File: src/rtl/gate_test_pkg.sv
// Shared types and constants for the gate self-test sequencer.
// The table below holds the default stimulus/expected-O pairs for the 7-input gate.
package gate_test_pkg;

  localparam int DUT_W     = 7;
  localparam int ROM_DEPTH = 16;
  localparam int ROM_AW    = 4;

  typedef enum logic [2:0] {
    S_IDLE   = 3'd0,
    S_APPLY  = 3'd1,
    S_SETTLE = 3'd2,
    S_CHECK  = 3'd3,
    S_DONE   = 3'd4
  } state_t;

  // Entry 0 sits in the least significant slice; unused entries are never addressed.
  localparam logic [ROM_DEPTH-1:0][DUT_W-1:0] DEF_STIM = {
    {11{7'b0000000}},
    7'b1100001,
    7'b0000110,
    7'b0000000,
    7'b0000001,
    7'b0000000
  };

  localparam logic [ROM_DEPTH-1:0] DEF_EXP = 16'b0000_0000_0001_0101;

endpackage

File: src/rtl/gate_vec_rom.sv
// Combinational vector lookup: index -> {stimulus, expected O}.
// Kept separate so the table can be swapped without touching the sequencer FSM.
module gate_vec_rom
  import gate_test_pkg::*;
#(
  parameter int IDX_W = 4
) (
  input  logic [IDX_W-1:0] idx,
  output logic [DUT_W-1:0] stim,
  output logic             expected
);

  logic [ROM_AW-1:0] addr;

  assign addr     = ROM_AW'(idx);
  assign stim     = DEF_STIM[addr];
  assign expected = DEF_EXP[addr];

endmodule

File: src/rtl/gate_test_sequencer.sv
// On-chip self-test sequencer: applies each table vector to the gate, waits a
// settle time, compares O against the expected value and tallies mismatches.
module gate_test_sequencer
  import gate_test_pkg::*;
#(
  parameter int NUM_VEC    = 5,
  parameter int SETTLE_CYC = 2,
  parameter int IDX_W      = 4
) (
  input  logic             clk,
  input  logic             rst_n,
  input  logic             start,
  input  logic             abort,
  input  logic             dut_o,
  output logic [DUT_W-1:0] dut_in,
  output logic             busy,
  output logic             done,
  output logic             pass,
  output logic [IDX_W-1:0] fail_count,
  output logic [IDX_W-1:0] first_fail_idx
);

  localparam int CNT_W = (SETTLE_CYC > 1) ? $clog2(SETTLE_CYC) : 1;
  localparam logic [IDX_W-1:0] ALL_ONES = '1;
  localparam logic [IDX_W-1:0] LAST_IDX = IDX_W'(NUM_VEC - 1);
  localparam logic [CNT_W-1:0] CNT_LOAD = CNT_W'(SETTLE_CYC - 1);

  state_t           state, state_nxt;
  logic [IDX_W-1:0] idx, idx_nxt;
  logic [CNT_W-1:0] cnt, cnt_nxt;
  logic [DUT_W-1:0] dut_in_nxt;
  logic [IDX_W-1:0] fail_count_nxt, first_fail_nxt;
  logic [DUT_W-1:0] rom_stim;
  logic             rom_exp;

  gate_vec_rom #(.IDX_W(IDX_W)) u_rom (
    .idx      (idx),
    .stim     (rom_stim),
    .expected (rom_exp)
  );

  // start is a level sampled only in IDLE/DONE; abort wins over everything
  // and is ignored in IDLE, where there is nothing to abort.
  always_comb begin
    state_nxt      = state;
    idx_nxt        = idx;
    cnt_nxt        = cnt;
    dut_in_nxt     = dut_in;
    fail_count_nxt = fail_count;
    first_fail_nxt = first_fail_idx;
    if (abort && state != S_IDLE) begin
      state_nxt  = S_IDLE;
      dut_in_nxt = '0;
    end else begin
      case (state)
        S_IDLE, S_DONE: begin
          if (start) begin
            state_nxt      = S_APPLY;
            idx_nxt        = '0;
            fail_count_nxt = '0;
            first_fail_nxt = ALL_ONES;
          end
        end
        S_APPLY: begin
          dut_in_nxt = rom_stim;
          cnt_nxt    = CNT_LOAD;
          state_nxt  = S_SETTLE;
        end
        S_SETTLE: begin
          if (cnt == '0) state_nxt = S_CHECK;
          else           cnt_nxt   = cnt - 1'b1;
        end
        S_CHECK: begin
          if (dut_o != rom_exp) begin
            if (fail_count != ALL_ONES) fail_count_nxt = fail_count + 1'b1;
            if (first_fail_idx == ALL_ONES) first_fail_nxt = idx;
          end
          if (idx == LAST_IDX) begin
            state_nxt = S_DONE;
          end else begin
            idx_nxt   = idx + 1'b1;
            state_nxt = S_APPLY;
          end
        end
        default: begin
          state_nxt  = S_IDLE;
          dut_in_nxt = '0;
        end
      endcase
    end
  end

  always_ff @(posedge clk) begin
    if (!rst_n) begin
      state          <= S_IDLE;
      idx            <= '0;
      cnt            <= '0;
      dut_in         <= '0;
      fail_count     <= '0;
      first_fail_idx <= ALL_ONES;
    end else begin
      state          <= state_nxt;
      idx            <= idx_nxt;
      cnt            <= cnt_nxt;
      dut_in         <= dut_in_nxt;
      fail_count     <= fail_count_nxt;
      first_fail_idx <= first_fail_nxt;
    end
  end

  assign busy = (state == S_APPLY) || (state == S_SETTLE) || (state == S_CHECK);
  assign done = (state == S_DONE);
  assign pass = done && (fail_count == '0);

endmodule

File: config.mk
export PLATFORM = asap7
export DESIGN_NAME = gate_test_sequencer
export DESIGN_NICKNAME = d
export VERILOG_FILES = /design/src/rtl/gate_test_pkg.sv /design/src/rtl/gate_vec_rom.sv /design/src/rtl/gate_test_sequencer.sv
export SDC_FILE = /design/constraint.sdc
export NUM_CORES = 1
export LEC_CHECK = 0
export BUFFER_PORTS_ARGS = -buffer_cell BUFx2_ASAP7_75t_R
export CAP_MARGIN = 10
export CORE_ASPECT_RATIO = 0.5
export CORE_MARGIN = 0.75
export CORE_UTILIZATION = 29
export CORNER = WC
export CTS_CLUSTER_DIAMETER = 30
export DETAILED_ROUTE_END_ITERATION = 7
export PLACE_DENSITY_LB_ADDON = 0.08
export RECOVER_POWER = 100
export SLEW_MARGIN = 20
export SYNTH_ARGS = -nofsm -noshare
export SYNTH_HDL_FRONTEND = slang
export SYNTH_SLANG_ARGS = --single-unit
File: constraint.sdc
# times in ps, capacitances in fF
create_clock -name clk -period 610 [get_ports clk]
set_input_delay 122 -clock clk [delete_from_list [all_inputs] [get_ports clk]]
set_output_delay 122 -clock clk [all_outputs]
set_load 0.5 [all_outputs]
File: asap7_excerpts/config.mk
# From asap7/config.mk (excerpt)
# A value set with ?= is a default, which the design's own settings replace.
export DONT_USE_CELLS          = *x1p*_ASAP7* *xp*_ASAP7*
export DONT_USE_CELLS          += SDF* ICG*
export PLACE_DENSITY ?= 0.60
export MIN_ROUTING_LAYER       ?= M2
export MIN_CLK_ROUTING_LAYER   ?= M4
export MAX_ROUTING_LAYER       ?= M7
File: asap7_excerpts/tech.lef
# From asap7/lef/asap7_tech_1x_201209.lef (excerpt)
LAYER M2
  TYPE ROUTING ;
  DIRECTION HORIZONTAL ;
  WIDTH 0.018 ;
  PITCH 0.045 0.036 ;
END M2
LAYER M3
  TYPE ROUTING ;
  DIRECTION VERTICAL ;
  PITCH 0.036 ;
  WIDTH 0.018 ;
END M3
LAYER M4
  TYPE ROUTING ;
  DIRECTION HORIZONTAL ;
  PITCH 0.048 ;
  WIDTH 0.024 ;
END M4
LAYER M5
  TYPE ROUTING ;
  DIRECTION VERTICAL ;
  PITCH 0.048 ;
  WIDTH 0.024 ;
END M5
LAYER M6
  TYPE ROUTING ;
  DIRECTION HORIZONTAL ;
  PITCH 0.064 ;
  WIDTH 0.032 ;
END M6
LAYER M7
  TYPE ROUTING ;
  DIRECTION VERTICAL ;
  PITCH 0.064 ;
  WIDTH 0.032 ;
  TYPE ROUTING ;
  DIRECTION VERTICAL ;
END M7
# From asap7/lef/asap7sc7p5t_28_R_1x_220121a.lef (excerpt)
SITE asap7sc7p5t
  CLASS CORE ;
  SIZE 0.054 BY 0.270 ;
END asap7sc7p5t
File: asap7_excerpts/setRC.tcl
# From asap7/setRC.tcl (excerpt)
# kohm/um and fF/um, for estimates until the routed wires are extracted.
set_layer_rc -layer M2 -resistance 4.62311E-02 -capacitance 1.84542E-01
set_layer_rc -layer M3 -resistance 3.63251E-02 -capacitance 1.53955E-01
set_layer_rc -layer M4 -resistance 2.03083E-02 -capacitance 1.89434E-01
set_layer_rc -layer M5 -resistance 1.93005E-02 -capacitance 1.71593E-01
set_layer_rc -layer M6 -resistance 1.18619E-02 -capacitance 1.76146E-01
set_layer_rc -layer M7 -resistance 1.25311E-02 -capacitance 1.47030E-01
set_wire_rc -signal -resistance 3.23151E-02 -capacitance 1.73323E-01
set_wire_rc -clock -resistance 5.13971E-02 -capacitance 1.44549E-01
File: asap7_excerpts/cells.lib
/* Parts of the Liberty data used for synthesis and timing (excerpt, values as in the source).
   Cells: for some kinds of gate, the type with the most instances after synthesis. It also covers
   part of the worst setup path after layout. Some of that path's arcs have their delay table, with
   only the index points near the path's slews and loads. Units and nominal conditions, the same in
   each file, are given once. Everything else is left out. */
/* asap7/lib/NLDM/asap7sc7p5t_INVBUF_RVT_SS_nldm_220122.lib.gz */
library (asap7sc7p5t_INVBUF_RVT_SS_nldm_211120) {
  delay_model : table_lookup;
  capacitive_load_unit (1,ff);
  leakage_power_unit : "1pW";
  time_unit : "1ps";
  voltage_unit : "1V";
  nom_temperature : 100;
  nom_voltage : 0.63;
  operating_conditions (PVT_0P63V_100C) {
    process : 1;
    temperature : 100;
    voltage : 0.63;
  }
  lu_table_template (delay_template_7x7_x1) {
    variable_1 : input_net_transition;
    variable_2 : total_output_net_capacitance;
  }
  cell (BUFx2_ASAP7_75t_R) {
    area : 0.0729;
    leakage_power () {
      value : 1885.9;
    }
    pin (Y) {
      direction : output;
      function : "A";
      timing () {
        related_pin : "A";
        timing_sense : positive_unate;
        timing_type : combinational;
        cell_rise (delay_template_7x7_x1) {
          index_1 ("20, 40");
          index_2 ("1.44, 2.88");
          values ( \
            "29.897, 35.1704", \
            "36.702, 41.9959" \
          );
        }
      }
    }
    pin (A) {
      direction : input;
      capacitance : 0.5065;
    }
  }
  cell (INVx1_ASAP7_75t_R) {
    area : 0.04374;
    leakage_power () {
      value : 707.158;
    }
    pin (Y) {
      direction : output;
      function : "!A";
    }
    pin (A) {
      direction : input;
      capacitance : 0.578766;
    }
  }
}
/* asap7/lib/NLDM/asap7sc7p5t_SEQ_RVT_SS_nldm_220123.lib */
library (asap7sc7p5t_SEQ_RVT_SS_nldm_220123) {
  lu_table_template (delay_template_7x7) {
    variable_1 : input_net_transition;
    variable_2 : total_output_net_capacitance;
  }
  cell (DFFHQNx1_ASAP7_75t_R) {
    area : 0.2916;
    leakage_power () {
      value : 3148.24;
    }
    pin (QN) {
      direction : output;
      function : "IQN";
      timing () {
        related_pin : "CLK";
        timing_sense : non_unate;
        timing_type : rising_edge;
        cell_fall (delay_template_7x7) {
          index_1 ("40, 80");
          index_2 ("2.88, 5.76, 11.52");
          values ( \
            "102.591, 121.647, 152.842", \
            "113.216, 132.27, 163.476" \
          );
        }
      }
    }
    pin (CLK) {
      direction : input;
      capacitance : 0.446638;
    }
    pin (D) {
      direction : input;
      capacitance : 0.524726;
    }
    ff (IQN,IQNN) {
      clocked_on : "CLK";
      next_state : "!D";
    }
  }
}
/* asap7/lib/NLDM/asap7sc7p5t_SIMPLE_RVT_SS_nldm_211120.lib.gz */
library (asap7sc7p5t_SIMPLE_RVT_SS_nldm_211120) {
  lu_table_template (delay_template_7x7_x1) {
    variable_1 : input_net_transition;
    variable_2 : total_output_net_capacitance;
  }
  cell (AND2x2_ASAP7_75t_R) {
    area : 0.08748;
    leakage_power () {
      value : 2258.46;
    }
    pin (Y) {
      direction : output;
      function : "(A * B)";
    }
    pin (A) {
      direction : input;
      capacitance : 0.447496;
    }
    pin (B) {
      direction : input;
      capacitance : 0.490388;
    }
  }
  cell (AND5x1_ASAP7_75t_R) {
    area : 0.11664;
    pin (Y) {
      direction : output;
      function : "(A * B * C * D * E)";
      timing () {
        related_pin : "E";
        timing_sense : positive_unate;
        timing_type : combinational;
        cell_rise (delay_template_7x7_x1) {
          index_1 ("20, 40, 80");
          index_2 ("5.76, 11.52");
          values ( \
            "94.8604, 132.645", \
            "98.1136, 135.908", \
            "103.575, 141.381" \
          );
        }
      }
    }
    pin (A) {
      direction : input;
      capacitance : 0.481024;
    }
    pin (B) {
      direction : input;
      capacitance : 0.433086;
    }
    pin (C) {
      direction : input;
      capacitance : 0.431762;
    }
    pin (D) {
      direction : input;
      capacitance : 0.431474;
    }
    pin (E) {
      direction : input;
      capacitance : 0.469494;
    }
  }
  cell (NAND2x1_ASAP7_75t_R) {
    area : 0.08748;
    leakage_power () {
      value : 1019.9;
    }
    pin (Y) {
      direction : output;
      function : "(!A) + (!B)";
    }
    pin (A) {
      direction : input;
      capacitance : 0.924899;
    }
    pin (B) {
      direction : input;
      capacitance : 0.924444;
    }
  }
  cell (NOR2x1_ASAP7_75t_R) {
    area : 0.08748;
    pin (Y) {
      direction : output;
      function : "(!A * !B)";
      timing () {
        related_pin : "A";
        timing_sense : negative_unate;
        timing_type : combinational;
        cell_rise (delay_template_7x7_x1) {
          index_1 ("20, 40, 80");
          index_2 ("0.72, 1.44, 2.88, 5.76");
          values ( \
            "18.4022, 23.1218, 32.4145, 50.7577", \
            "22.2957, 27.9085, 37.6717, 56.067", \
            "26.8562, 33.9783, 45.6601, 66.0198" \
          );
        }
      }
    }
    pin (A) {
      direction : input;
      capacitance : 0.940205;
    }
    pin (B) {
      direction : input;
      capacitance : 0.955654;
    }
  }
}
After elaboration in Yosys (flattened, before gate mapping)
Memories as Yosys holds them, arrays and structs flattened. A register that Yosys moved wholly into a read port is not among the register bits.
Cells that the tools add are included.
Storage, ports and cells
  output and inout port bits: 18
  logic and storage cells: 68
  input port bits: 5
  memories kept: 2
  register bits after elaboration: 23
  bits in read-only memories: 128
Memory list
  (name not given): words 16, width 7, read ports 1, clocked after memory_dff 1, write ports 0, RTL line gate_vec_rom.sv:16  | assign stim = DEF_STIM[addr];
  (name not given): words 16, width 1, read ports 1, clocked after memory_dff 1, write ports 0, RTL line gate_vec_rom.sv:17  | assign expected = DEF_EXP[addr];
Cells by class
  reduce and logical (&&, ||, !) cells: 17
  add/sub/neg operators: 3
  equality and inequality tests: 14
  multiplexer cells: 23
  bitwise gates (word level): 2
  magnitude comparators: 1
Operators with widths (count)
  two-way mux 4 bit: 11
  one-hot mux 4 bit (2 select lines): 3
  one-hot mux 7 bit (2 select lines): 1
  != test 2 bit, second input constant: 6
  one-hot mux 3 bit (4 select lines): 1
  AND reduction 5 bit: 2
  two-way mux 3 bit: 3
  adder 4 x 1 -> 4 bit, second input constant: 2
  two-way mux 7 bit: 1
  == test 3 x 2 -> 1 bit, second input constant: 2
  < comparator 4 x 5 -> 1 bit, second input constant: 1
  == test 4 x 3 -> 1 bit, second input constant: 1
  == test 4 bit, second input constant: 1
  zero test 4 bit: 1
  != test 4 bit, second input constant: 1
  AND reduction 2 bit: 2
  AND reduction 4 bit: 1
  nonzero test 2 bit: 2
  OR reduction 2 bit: 2
  OR reduction 4 bit: 1
  == test 3 x 1 -> 1 bit, second input constant: 1
  == test 3 bit, second input constant: 1
  zero test 3 bit: 1
  nonzero test 3 bit: 1
  other kinds (7): 11

Depth between registers and ports, before layout
  depth after elaboration: 6
  depth in mapped cells: 9
  depth with buffers taken out: 6

Cells and area by module
Synthesis repeated with hierarchy kept, for this count alone.
Second synthesis, totals
  cell total of the unflattened synthesis: 164
  area total of the unflattened synthesis: 19.770 sq um
Modules (own cells, without submodules)
  gate_test_sequencer: cells an instance 150, area an instance 18.633 sq um, times used 1
  gate_vec_rom: cells an instance 14, area an instance 1.137 sq um, times used 1

Worst setup path before layout
OpenSTA, ideal clock, no wires.
  path kind: input to register
  start: in abort
  end: reg, netlist name rom_stim[0]
  slack: 157.4 ps
  library setup time: 7.9 ps
  path buffers: 2
  data required time: 602.1 ps
  stages on the path: 7
  data arrival time: 444.6 ps
  path through: OR4x1 -> AO32x1 -> OA211x2 -> BUFx6f -> AND2x4 -> OA211x2 -> BUFx6f
RTL lines
  from (decl): RTL line gate_test_sequencer.sv:13  | input logic abort,

Worst setup path after layout
  start: reg state[2]
  end: out pass
Between the ends
  cells in the longest elaborated chain, start to end: 2
Ends and longest elaborated chain
  from (decl): RTL line gate_test_sequencer.sv:28  | state_t state, state_nxt;
  from (signal assigned): RTL line gate_test_sequencer.sv:102  | state <= state_nxt;
  == test 3 bit: RTL line gate_test_sequencer.sv:112  | assign done = (state == S_DONE);
  logical AND 1 bit: RTL line gate_test_sequencer.sv:113  | assign pass = done && (fail_count == '0);
  to (decl): RTL line gate_test_sequencer.sv:18  | output logic pass,
No other way between the ends.

The excerpt's cells in the synthesized netlist
Instances and area
  DFFHQNx1: count 23, total area 6.707 sq um
  INVx1: count 20, total area 0.875 sq um
  AND2x2: count 11, total area 0.962 sq um
  NAND2x1: count 10, total area 0.875 sq um
  BUFx2: count 9, total area 0.656 sq um
  NOR2x1: count 8, total area 0.700 sq um
  AND5x1: count 1, total area 0.117 sq um
  types not in the excerpt (20): count 67, total area 7.261 sq um
  all cells: count 149, total area 18.152 sq um

Slew, load and delay along the final worst setup path
With extracted wires. A load is pins plus wire; the timer also models wire resistance, so a delay can differ from the table's value at that load.
Start of the path
  path kind: register to output
  launch clock arrival: 76.7 ps
Arcs
  DFFHQNx1: pins CLK to QN, edges rise to fall, input wire delay 0.0 ps, slew at the input 40.0 ps, fanout 7, load capacitance 5.94 fF, cell delay 122.3 ps, arrival at the output 199.0 ps
  BUFx2: pins A to Y, edges fall to fall, input wire delay 0.4 ps, slew at the input 85.4 ps, fanout 12, load capacitance 8.69 fF, cell delay 72.2 ps, arrival at the output 271.6 ps
  NOR2x1: pins A to Y, edges fall to rise, input wire delay 1.3 ps, slew at the input 54.4 ps, fanout 2, load capacitance 1.53 fF, cell delay 30.7 ps, arrival at the output 303.6 ps
  AND5x1: pins E to Y, edges rise to rise, input wire delay 0.2 ps, slew at the input 37.5 ps, fanout 1, load capacitance 0.70 fF, cell delay 64.5 ps, arrival at the output 368.2 ps
  BUFx2: pins A to Y, edges rise to rise, input wire delay 0.1 ps, slew at the input 25.3 ps, fanout 1, load capacitance 0.72 fF, cell delay 29.1 ps, arrival at the output 397.4 ps
At the end point
  data arrival time: 397.4 ps
  data required time: 488.0 ps
  slack: 90.6 ps

==> results.yml <==
run_status:
  status: "finished clean"
routing:
  drtAntennaViolNets: 0
  drt-initial-drc-count: 12
  drt_first_pass_iters: 2
  totalWireLength_um: 330
  wl_per_cell_um: 1.642
  avgViaCountPerCell: 6.269
  via_count: 1260
  drcViolationCount: 0
die:
  pin_count: 23
  die_h_um: 7.094
  die_w_um: 12.69
  core-area_um2: 60.36
  initial_utilization_pct: 30.07
  fp-row-count: 20
  die_area_um2: 90.01
synth:
  yosysTopAreaCellShare_pct: 36.95
  ys_seq_elements: 23
  synthCells: 149
  synthesis.area_um2: 18.15
  synth.area.top_cells: "DFFHQNx1, AND2x2, AND3x1"
  synth_warnings: 1
  seq_area_frac_synth_pct: 36.95
  synth_area_per_cell_um2: 0.1218
  yosysUniqueCellTypes: 27
  synth.largest_area_cell: "DFFHQNx1"
timing:
  drv_slew: 0
  rsz0062_at_grt: "no"
  fin_skew_ps: 4.589
  fin_crit_ps: 519.4
  fmax_mhz: 1925
  slew-limit-headroom_pct: 59.18
  hold_viol_final: 0
  setup_viol: 0
  tightest_slew_ps: 130.6
  final.setup.tns_ps: 0
  period_share_pct: 85.15
clocking:
  htreeDepth: 1
  insertion_delay_ps: 77
  cts_setup_buffers: 0
  clock_path_buffers: 2
  cts_num_sinks: 23
  post_cts_resized: 0
  clk_pin_slew_worst_paths_ps: 40
  clockRootBuffer: "BUFx4"
  ctsHoldBuffers: 0
  cts_tree: "done"
  numCtsBuffers: 3
final_layout:
  layout_common_cells: "DFFHQNx1, BUFx2, INVx1"
  drive_above_1_share_pct: 31.06
  utilization_pct: 33.36
  synthToLayoutAreaGrowth_pct: 10.92
  nets: 167
  n_antenna_cell: 0
  final_common_cell: "DFFHQNx1"
power:
  p_leak_uw: 0.2643
  p_total_uw: 83.71
  p_per_area_mw_per_mm2: 4158
  peakVddDrop_uv: 1825
grt:
  grt_pass1_wl_um: 534
  grt_pass1_vias: 1201
  grt_max_degree: 14
  grtUsageTotal_pct: 4.684
  grt_remaining_overflow: 0
place:
  portBuffers: 20
  gp_congestion: 0.5195
  dpl.hpwl_um: 253.8
job:
  maxCapViolations: 0
worst_setup_path:
  criticalPathCategory: "reg -> out"
  cp_max_fo: 12
  worstPathRequired_ps: 488
  arrival_ps: 397
  end_kind: "primary output"
  start_kind: "register"
worst_hold_path:
  hp-class: "in -> reg"
[synthesized netlist by cell type (all sizes together)]
| library cell | n |
|---|---|
| AO21 | 6 |
| OR4 | 3 |
| TIELO | 1 |
| BUF | 14 |
| OAI22 | 3 |
| AND2 | 12 |
| INV | 21 |
| AO32 | 5 |
| OR3 | 6 |
| AND3 | 10 |
| AO22 | 4 |
| NOR2 | 8 |
| AOI21 | 1 |
| AND5 | 1 |
| XOR2 | 2 |
| OA211 | 4 |
| DFFHQN | 23 |
| NAND2 | 10 |
| AOI211 | 1 |
| AND4 | 3 |
| AOI22 | 1 |
| OA21 | 6 |
| OAI21 | 4 |
[where the power goes]
part / internal (uW) / switching [uW]
Combinational: 9.67 / 9.60
Sequential: 37.9 / 2.76
Clock: 12.3 / 11.2
[per-layer routing]
metal	vias to the layer above	global-route usage [%]	wire length, um
M5	0	1.129	7
M4	10	2.337	27
M7	-	0	0
M6	0	0	0
M3	61	8.252	134
M1	521	-	-
M2	668	11.21	160
[logic make-up after synthesis]
kind of cell	Yosys count	share of synthesized area, %
flip-flops	23	36.95
other	1	0.2410
AND/OR/NAND/NOR	53	26.51
buffers and inverters	35	12.21
XOR/XNOR	2	1.767
AO/OA/AOI/OAI	35	22.33
[worst max-delay path: stages (launching register included)]
cell	delay, ps
DFFHQNx1	122
BUFx2	72
NOR2x1	31
AND5x1	64
BUFx2	29
[worst paths after layout]
kind                  endpoint         startpoint  slack [ps]  cells past startpoint
max                       pass           state[2]          91                      4
min          first_fail_idx[0]              rst_n          84                      2
max reg2reg      fail_count[2]           state[1]         146                      6
min reg2reg  first_fail_idx[1]  first_fail_idx[1]         102                      2
[cell type report]
cell class	instances	area, um^2
Fill cell	321	40.23
Multi-Input combinational cell	90	9.185
Sequential cell	23	6.707
Timing Repair Buffer	21	1.531
Tap cell	40	1.166
Inverter	21	0.9477
Clock buffer	4	0.5103
Tie cell	2	0.08748
[per-stage QoR]
| stage | instances | hold WS (ps) | area (um^2) | worst slack, ps |
|---|---|---|---|---|
| floorplan | 150 | 95.46 | 18.20 | 157.4 |
| global placement | 197 | 103.3 | 19.62 | 145.7 |
| detailed placement | 197 | 100.5 | 19.62 | 142.2 |
| CTS | 201 | 84.88 | 20.14 | 86.05 |
| global route | 201 | 85.51 | 20.14 | 74.22 |
| finish | 201 | 84.35 | 20.14 | 90.58 |
[sequential cells by signal (all words and copies together), names as in the netlist]
name	flops
state	3
idx	4
rom_exp	1
fail_count	4
dut_in	3
cnt	1
first_fail_idx	4
rom_stim	3
No activity file was read; power rests on OpenSTA's default activity.
